[src/rtl/count_fifo_source_if.sv]
// count_fifo_source_if: consumer-side read handshake and feeder status of the counting FIFO source.
interface count_fifo_source_if #(parameter int DATA_WIDTH = 8) ();
  logic                  r_en;
  logic [DATA_WIDTH-1:0] r_out;
  logic                  r_empty;
  logic                  w_full;
  logic                  w_en;
  logic [DATA_WIDTH-1:0] feed_count;
  modport master (input r_en, output r_out, r_empty, w_full, w_en, feed_count);
  modport slave (output r_en, input r_out, r_empty, w_full, w_en, feed_count);
endinterface

[src/rtl/count_fifo_source.sv]
// count_fifo_source: counting feeder that keeps a 2^ADDR_WIDTH-entry FIFO topped up with 0,1,2,...
module count_fifo_source #(
  parameter int DATA_WIDTH = 8,
  parameter int ADDR_WIDTH = 3
) (
  input logic                 clk,
  input logic                 rst_n,
  count_fifo_source_if.master bus
);
  logic [DATA_WIDTH-1:0] mem [2**ADDR_WIDTH];
  logic [ADDR_WIDTH:0]   wr_ptr, rd_ptr;
  logic [DATA_WIDTH-1:0] feed_count, r_out;
  logic                  empty, full, w_en, rd;
  assign empty = wr_ptr == rd_ptr;
  assign full  = (wr_ptr[ADDR_WIDTH] != rd_ptr[ADDR_WIDTH]) &&
                 (wr_ptr[ADDR_WIDTH-1:0] == rd_ptr[ADDR_WIDTH-1:0]);
  // rst_n gates the strobe so nothing is written while reset is held
  assign w_en  = rst_n & ~full;
  assign rd    = bus.r_en & ~empty;
  always_ff @(posedge clk)
    if (w_en) mem[wr_ptr[ADDR_WIDTH-1:0]] <= feed_count;
  always_ff @(posedge clk or negedge rst_n)
    if (!rst_n) begin
      wr_ptr     <= '0;
      rd_ptr     <= '0;
      feed_count <= '0;
      r_out      <= '0;
    end else begin
      if (w_en) begin
        wr_ptr     <= wr_ptr + 1'b1;
        feed_count <= feed_count + 1'b1;
      end
      if (rd) begin
        r_out  <= mem[rd_ptr[ADDR_WIDTH-1:0]];
        rd_ptr <= rd_ptr + 1'b1;
      end
    end
  assign bus.r_out      = r_out;
  assign bus.r_empty    = empty;
  assign bus.w_full     = full;
  assign bus.w_en       = w_en;
  assign bus.feed_count = feed_count;
endmodule

[src/flat_wrapper.sv]
// flat-port wrapper written by rule: the top's interface ports become plain ports
module count_fifo_source_flat 
#(
  parameter int DATA_WIDTH = 8,
  parameter int ADDR_WIDTH = 3
)
  (clk, rst_n, bus_r_en, bus_r_out, bus_r_empty, bus_w_full, bus_w_en, bus_feed_count);
  count_fifo_source_if #(.DATA_WIDTH(DATA_WIDTH)) bus_i ();
  input logic clk;
  input logic rst_n;
  input wire logic [$bits(bus_i.r_en)-1:0] bus_r_en;
  output wire logic [$bits(bus_i.r_out)-1:0] bus_r_out;
  output wire logic [$bits(bus_i.r_empty)-1:0] bus_r_empty;
  output wire logic [$bits(bus_i.w_full)-1:0] bus_w_full;
  output wire logic [$bits(bus_i.w_en)-1:0] bus_w_en;
  output wire logic [$bits(bus_i.feed_count)-1:0] bus_feed_count;
  assign bus_i.r_en = bus_r_en;
  assign bus_r_out = bus_i.r_out;
  assign bus_r_empty = bus_i.r_empty;
  assign bus_w_full = bus_i.w_full;
  assign bus_w_en = bus_i.w_en;
  assign bus_feed_count = bus_i.feed_count;
  count_fifo_source #(.DATA_WIDTH(DATA_WIDTH), .ADDR_WIDTH(ADDR_WIDTH)) u_core (.clk(clk), .rst_n(rst_n), .bus(bus_i));
endmodule
[config.mk]
export PLATFORM = asap7
export DESIGN_NAME = count_fifo_source_flat
export DESIGN_NICKNAME = d
export VERILOG_FILES = /design/src/rtl/count_fifo_source_if.sv /design/src/rtl/count_fifo_source.sv /design/src/flat_wrapper.sv
export SDC_FILE = /design/constraint.sdc
export NUM_CORES = 1
export LEC_CHECK = 0
export BUFFER_PORTS_ARGS = -buffer_cell BUFx2_ASAP7_75t_R
export CAP_MARGIN = 5
export CORE_ASPECT_RATIO = 0.9
export CORE_MARGIN = 1
export CORE_UTILIZATION = 40
export CORNER = WC
export CTS_CLUSTER_DIAMETER = 40
export DETAILED_ROUTE_END_ITERATION = 10
export GPL_ROUTABILITY_DRIVEN = 0
export PLACE_DENSITY = 0.69
export SLEW_MARGIN = 10
export SYNTH_ARGS = -nofsm -noshare
export SYNTH_HDL_FRONTEND = slang
export SYNTH_SLANG_ARGS = --single-unit
[constraint.sdc]
# times in ps, capacitances in fF
create_clock -name clk -period 420 [get_ports clk]
set_clock_uncertainty 15 [all_clocks]
set_input_delay 42 -clock clk [delete_from_list [all_inputs] [get_ports clk]]
set_output_delay 42 -clock clk [all_outputs]
set_load 2 [all_outputs]
# Yosys cells after proc, flatten, opt, wreduce, memory -nomap -nowiden
# Memory sizes are Yosys's and may differ from the RTL's. A register that Yosys moved wholly into a read port is not among the register bits.
# Index checks and enable logic that the tools add are counted.
[classes] eq_ne=3 bitwise_logic=4 muxes=2 add_sub_neg=3 n_reduce_logical=2
[ops] cell="4-bit by 1-bit adder with 4-bit output, second input constant" n=2
[ops] cell="8-bit by 1-bit adder with 8-bit output, second input constant" n=1
[ops] cell="4-bit equality test" n=1
[ops] cell="3-bit equality test" n=1
[ops] cell="1-bit AND" n=2
[ops] cell="1-bit 2-to-1 mux" n=2
[ops] cell="1-bit inverter" n=2
[ops] cell="1-bit logical AND" n=1
[ops] cell="1-bit logical NOT" n=1
[ops] cell="1-bit != test" n=1
[word_totals] inputBits=3 wordCells=18 ff_bits=16 n_memories=1 ram_bits=64 out_inout_bits=19
[mem_list] memory="u_core.mem" depth=8 word_bits=8 read_ports=1 rd_ports_with_merged_regs=1 wr=1 line_no="count_fifo_source.sv:10" source="logic [DATA_WIDTH-1:0] mem [2**ADDR_WIDTH];"

# Longest topological paths before layout
# Gate-level depths: netlist of run 1.
[logic_depth] depth_word=6 depth_mapped=7 ltp_nobuf=4

# Worst setup path before layout of run 1
# OpenSTA, ideal clock, no wires.
[synth_path] kind="register -> register" from="register u_core.wr_ptr[2]" to="memory u_core.mem[1][7]" setup_time_ps=28.7 synth_period_minus_slack_ps=428.4 slack_ps=-8.4 required_ps=376.3 path_buffers=2 path_stages_with_launch=7 arrival_ps=384.8 path_cell_list="DFFASRHQNx1 > XOR2x2 > OR4x1 > BUFx3 > BUFx12f > NAND2x2 > OA21x2"
[synth_between] elab_chain_len=6
[synth_rtl] item="start: declaration" line_no="count_fifo_source.sv:11" source="logic [ADDR_WIDTH:0] wr_ptr, rd_ptr;"
[synth_rtl] item="start signal: assignment" line_no="count_fifo_source.sv:30" source="wr_ptr <= wr_ptr + 1'b1;"
[synth_rtl] item="3-bit equality test" line_no="count_fifo_source.sv:16" source="(wr_ptr[ADDR_WIDTH-1:0] == rd_ptr[ADDR_WIDTH-1:0]);"
[synth_rtl] item="1-bit logical AND" line_no="count_fifo_source.sv:15" source="assign full = (wr_ptr[ADDR_WIDTH] != rd_ptr[ADDR_WIDTH]) &&"
[synth_rtl] item="1-bit inverter" line_no="count_fifo_source.sv:18" source="assign w_en = rst_n & ~full;"
[synth_rtl] item="1-bit AND" line_no="count_fifo_source.sv:18"
[synth_rtl] item="1-bit 2-to-1 mux" line_no="count_fifo_source.sv:21" source="if (w_en) mem[wr_ptr[ADDR_WIDTH-1:0]] <= feed_count;"
[synth_rtl] item="1-bit 2-to-1 mux (not written as such)" line_no="count_fifo_source.sv:21"
[synth_rtl] item="end: declaration" line_no="count_fifo_source.sv:10"
# Several ways; a longest one is shown, not always the timed one.

# Worst setup path after layout of run 1
[layout_path] from="register u_core.rd_ptr[1]" to="output port bus_w_en"
[layout_between] elab_chain_len=4
[layout_rtl] item="start: declaration" line_no="count_fifo_source.sv:11"
[layout_rtl] item="start signal: assignment" line_no="count_fifo_source.sv:35" source="rd_ptr <= rd_ptr + 1'b1;"
[layout_rtl] item="3-bit equality test" line_no="count_fifo_source.sv:16"
[layout_rtl] item="1-bit logical AND" line_no="count_fifo_source.sv:15"
[layout_rtl] item="1-bit inverter" line_no="count_fifo_source.sv:18"
[layout_rtl] item="1-bit AND" line_no="count_fifo_source.sv:18"
[layout_rtl] item="end: declaration" line_no="flat_wrapper.sv:15" source="output wire logic [$bits(bus_i.w_en)-1:0] bus_w_en;"
# No other way between the ends.

==> run summary, run 1 <==
Crit path buffers/inverters: 2
failing checks: negative setup slack
crit-path leading delay family: flip-flops
Critical Path Most Common Cell: BUFx6f
CTS tree: done
mean post-synth cell area: 0.142 um^2
status: finished, violations left
Final setup viols: 91
clk slew on worst S/H paths: 38 ps
cells along the critical path: XOR2x2 -> OR4x2 -> BUFx6f -> AND2x4 -> BUFx6f
Register Area: 27.8 um^2
DP Wirelength: 979 um
Synth-to-Final Area Change: 15.2%
placed cell area: 68.4 um^2
global route overflow: 0
slowest library cell on the worst path: DFFASRHQNx1
Crit Path Max Fanout: 4
synthesized instance count: 447
Pre-antenna DRT Iters: 4
drt drc: 0
Max-cap violations: 0
Die ar.: 213 um^2
Routed Antenna Nets: 0
row count: 43
routed vias: 4328
clk sinks: 88
Worst Hold Margin: 12.1 ps
Syn Std Cell Area: 63.3 um^2
Initial Util: 0.412
worst skew pair latency: 95 ps
initial drt markers: 129
Die Ht: 13.9 um
WP data arrival: 450 ps
Final Instance Area: 72.9 um^2
Buffers on Ports: 21
Worst path max stage delay: 118 ps
area of the multi-input gates: 31.1 um^2
RSZ-0062 raised after global routing: true
max_slew headroom: 0.624
total track usage: 0.0815
Crit Path Category: register to primary output
Pins Over Slew Limit: 0
FF-to-FF Start: u_core.rd_ptr[1]
Setup WS post-layout: -86.8 ps
ant diodes: 0
commonest non-fill, non-tap cell in the layout: DFFHQNx1
fmax: 1.97 GHz
Die W: 15.3 um
share of layout cells above drive strength 1: 0.309
Clock Tree Buf Depth: 2
first-pass GRT wire length: 2140 um
startpoint types: register
Fill cells: 717
routed len/inst: 2.26 um
via/cell ratio: 7.10
min Tclk post-route: 507 ps
unique cell type count in the Yosys netlist: 28
Clock Tree Root: BUFx4
Tightest Hold Check Type: input port to async pin
sequential share of the synthesized area: 0.438
Ports: 22
period utilisation layout: 1.21
VDD IR-drop max: 4870 uV
data required time of the worst path: 363 ps
Critical path origin: u_core.rd_ptr[1]
final hold vios: 0
synthesis-stage register bit count: 88
worst-margin pin slew: 120 ps
Post-Route WL: 1380 um
most frequent cells in the layout: DFFHQNx1 (64), AND3x1 (62), BUFx2 (54)
H-tree depth: 3
nets@finish: 523
largest net degree at the start of global routing: 45
vias in the first global route: 3956
Ys Warns: 1
leakage power: 784 nW
clock buffer count from CTS: 9
core box area: 154 um^2
Worst setup EP type: primary output
Power Density: 15800 nW/um^2
per-stage QoR:
stage	utilization	setup WS (ps)	instances	setup TNS [ps]	total power, mW
2_1_floorplan	-	2.96	470	0	0.891
3_5_place_dp	0.445	-16.7	576	-218	0.988
5_1_grt	0.475	-94.2	610	-3521	1.19
4_1_cts	0.469	-86.9	604	-2205	1.13
6_report	0.475	-86.8	610	-3303	1.15
3_3_place_gp	0.445	-14.1	576	-205	0.983
cell type report:
class / count / share of cell area
well taps: 86 / 0.0344
tie cells: 24 / 0.0144
inverters: 35 / 0.0222
repair buffers: 75 / 0.104
multi-input cells: 287 / 0.426
flip-flops and latches: 88 / 0.381
clock buffers: 14 / 0.0182
clock inverters: 1 / 0.000999
per-layer routing:
| layer | GRT usage | part of all wire | routed length [um] | up-vias |
|---|---|---|---|---|
| M4 | 0.0377 | 0.12 | 164 | 17 |
| M7 | 0 | 0 | 0 | - |
| M5 | 0.0109 | 0.010 | 14 | 0 |
| M2 | 0.203 | 0.41 | 567 | 2398 |
| M6 | 0 | 0 | 0 | 0 |
| M3 | 0.149 | 0.46 | 630 | 267 |
| M1 | - | - | - | 1646 |
report_power, final:
part | switching [mW] | internal (mW)
combinational | 0.308 | 0.305
sequential | 0.0725 | 0.363
clock | 0.0614 | 0.0415
worst paths after layout:
path,to,slack (ps),cells past startpoint
max,bus_w_en,-87,5
min,u_core.bus.feed_count[6],12,3
max reg2reg,u_core.bus.feed_count[7],-69,7
min reg2reg,u_core.mem[3][2],65,1
max in group asynchronous,u_core.bus.r_out[6],331,3
min in group clk,u_core.bus.r_out[3],22,3
logic make-up (layout without fill, tap and decap cells):
logic type / count (synthesis) / count (layout) / synth area share
AOI/OAI and AO/OA: 119 / 119 / 0.221
xor gates and xnor gates: 20 / 20 / 0.0513
buffers and inverters: 72 / 125 / 0.0732
DFF: 88 / 88 / 0.438
other: 1 / 24 / 0.000691
and+or+nand+nor: 147 / 148 / 0.216
cell usage after synthesis, drive strengths merged:
library cell / count / area (um^2)
AND2: 4 / 0.408
AND3: 62 / 5.42
AND4: 11 / 1.12
AND5: 1 / 0.117
AO21: 22 / 1.92
AO32: 7 / 0.816
AO33: 7 / 1.02
AOI21: 53 / 6.18
BUF: 37 / 3.11
DFFASRHQN: 24 / 9.10
DFFHQN: 64 / 18.7
INV: 35 / 1.53
NAND2: 62 / 5.95
NOR2: 4 / 0.350
OA21: 20 / 2.04
OA211: 2 / 0.233
OA31: 8 / 1.75
OR4: 3 / 0.306
TIEHI: 1 / 0.0437
XNOR2: 15 / 2.43
XOR2: 5 / 0.816
tightest hold or removal path, cell delays in order:
cell   delay [ps]
BUFx2          19
BUFx2          41
BUFx2          67
flip-flops by register name, summed over array words and instances (netlist names):
| name | count |
|---|---|
| u_core.bus.feed_count | 8 |
| u_core.bus.r_out | 8 |
| u_core.mem | 64 |
| u_core.rd_ptr | 4 |
| u_core.wr_ptr | 4 |
repair_timing:
action	4_1_cts	5_1_grt
setup endpoints to repair	68	88
setup buffers	8	5
hold endpoints to repair	24	0
resized for setup	41	9
pin swaps	7	13
gates cloned	4	2
hold buffers	1	0
Note: power is estimated with default switching activity, not from simulation.
==> run 2, diff against run 1 <==
SETUP_SLACK_MARGIN = 30.0   (was unset)
clock period = 450 ps   (was 420 ps; I/O delays follow)
==> run 2 against run 1 <==
The run still ends with negative setup slack unresolved. Largest power group unchanged. Sequential power fell by 7.3%. Flip-flop and latch count is the same. Count of clock-buffer cells in the layout is 2 higher. Clock power about the same. Worst hold slack improved by 8.3 ps. Sequential share of layout area is 0.72 points lower.
==> run summary, run 2 (same netlist as run 1, synthesis figures left out) <==
Initial Util: 0.412
DP Wirelength: 930 um
WP data arrival: 433 ps
status: finished, violations left
fmax: 2.03 GHz
Total Power: 1.10 mW
most frequent cells in the layout: DFFHQNx1 (64), AND3x1 (62), BUFx2 (55)
Buffers on Ports: 21
clk sinks: 88
ant diodes: 0
Fill cells: 749
Die ar.: 213 um^2
Worst Hold Margin: 20.5 ps
R2R cell count: 8
RSZ-0062 raised after global routing: true
Synth-to-Final Area Change: 17.4%
Non-Filler Instances: 619
Die Ht: 13.9 um
Post-Route WL: 1360 um
max_slew headroom: 0.630
final core occ: 0.484
row count: 43
DRT M2 WL: 572 um
failing checks: negative setup slack
Crit Path Category: register to primary output
Setup WS post-layout: -42.9 ps
share of layout cells above drive strength 1: 0.319
M4 WL: 153 um
Max-cap violations: 0
vias in the first global route: 3930
commonest non-fill, non-tap cell in the layout: DFFHQNx1
period utilisation layout: 1.10
initial drt markers: 110
Clock Tree Root: BUFx4
Pins Over Slew Limit: 0
final hold vios: 0
min-delay src: bus_r_en
Final setup viols: 77
reg-to-reg critical path endpoint: u_core.bus.feed_count[2]
total track usage: 0.0791
Power Density: 14800 nW/um^2
Clock Tree Buf Depth: 2
drt drc: 0
leakage power: 818 nW
Pre-antenna DRT Iters: 3
min Tclk post-route: 493 ps
CTS tree: done
max reg flops: 64
setup TNS: -1692 ps
FF-to-FF Start: u_core.wr_ptr[2]
VDD IR-drop max: 4840 uV
H-tree depth: 3
Crit Path Max Fanout: 3
Worst setup EP type: primary output
global route overflow: 0
clock buffer count from CTS: 9
routed vias: 4442
Critical path origin: u_core.wr_ptr[2]
worst-margin pin slew: 118 ps
first-pass GRT wire length: 2090 um
Hold Path Cell Cnt: 3
Routed Antenna Nets: 0
nets@finish: 531
Die W: 15.3 um
# placed instances: 576
data required time of the worst path: 390 ps
via/cell ratio: 7.18
worst skew pair latency: 95 ps
M3 Wirelength: 620 um
startpoint types: register
Tightest Hold Check Type: input port to register
FF-to-FF setup slack: -41 ps
clk slew on worst S/H paths: 38 ps
largest net degree at the start of global routing: 36
Worst Hold Endpoint: u_core.bus.r_out[0]
routed len/inst: 2.19 um
Ports: 22
core box area: 154 um^2
-- run 2: area by class of cell --
cell class	instances	area, um^2	share of cell area
Tie cell	24	1.05	0.0141
Tap cell	86	2.51	0.0337
Multi-Input combinational cell	287	31.0	0.417
Clock buffer	16	1.63	0.0220
Sequential cell	88	27.8	0.373
Timing Repair Buffer	83	8.78	0.118
Inverter	35	1.59	0.0214
-- run 2: critical path: stages (launching register included) --
cell	delay [ps]
DFFASRHQNx1	111
XOR2x2	51
OR4x1	73
BUFx10	44
AND2x4	29
BUFx6f	26
-- run 2: what timing repair did --
item / in CTS / in global routing
endpoints found under the hold margin: 14 / 0
cloned: 5 / 2
hold buffers: 3 / 0
setup endpoints to repair: 46 / 87
setup buffers: 13 / 4
pin swaps: 6 / 6
gates resized for setup: 48 / 19
-- run 2: how the worst max path moves through the flow --
stage          cells past startpoint  slack [ps]          endpoint
5_1_grt                            5         -57          bus_w_en
2_1_floorplan                      6          33  u_core.mem[1][7]
4_1_cts                            5         -44          bus_w_en
3_3_place_gp                       6          13  u_core.mem[6][7]
6_report                           5         -43          bus_w_en
3_5_place_dp                       6          12  u_core.mem[4][6]
-- run 2: through the flow --
stage | area (um^2) | worst slack [ps]
6_report | 74.4 | -42.9
5_1_grt | 74.4 | -57.4
4_1_cts | 72.9 | -43.8
3_5_place_dp | 68.2 | 12.5
3_3_place_gp | 68.2 | 12.9
2_1_floorplan | 64.4 | 33.0
-- run 2: layer usage --
metal / global-route usage / part of all wire / vias to the layer above
M4: 0.0302 / 0.11 / 14
M1: - / - / 1662
M2: 0.207 / 0.42 / 2508
M5: 0.0128 / 0.0081 / 0
M3: 0.139 / 0.46 / 258
M6: 0 / 0 / 0
M7: 0 / 0 / -
-- run 2: where the power goes --
group | internal [mW] | leakage, nW | switching (mW)
logic | 0.301 | 521 | 0.292
clock network | 0.0481 | 26.2 | 0.0572
registers | 0.339 | 271 | 0.0652
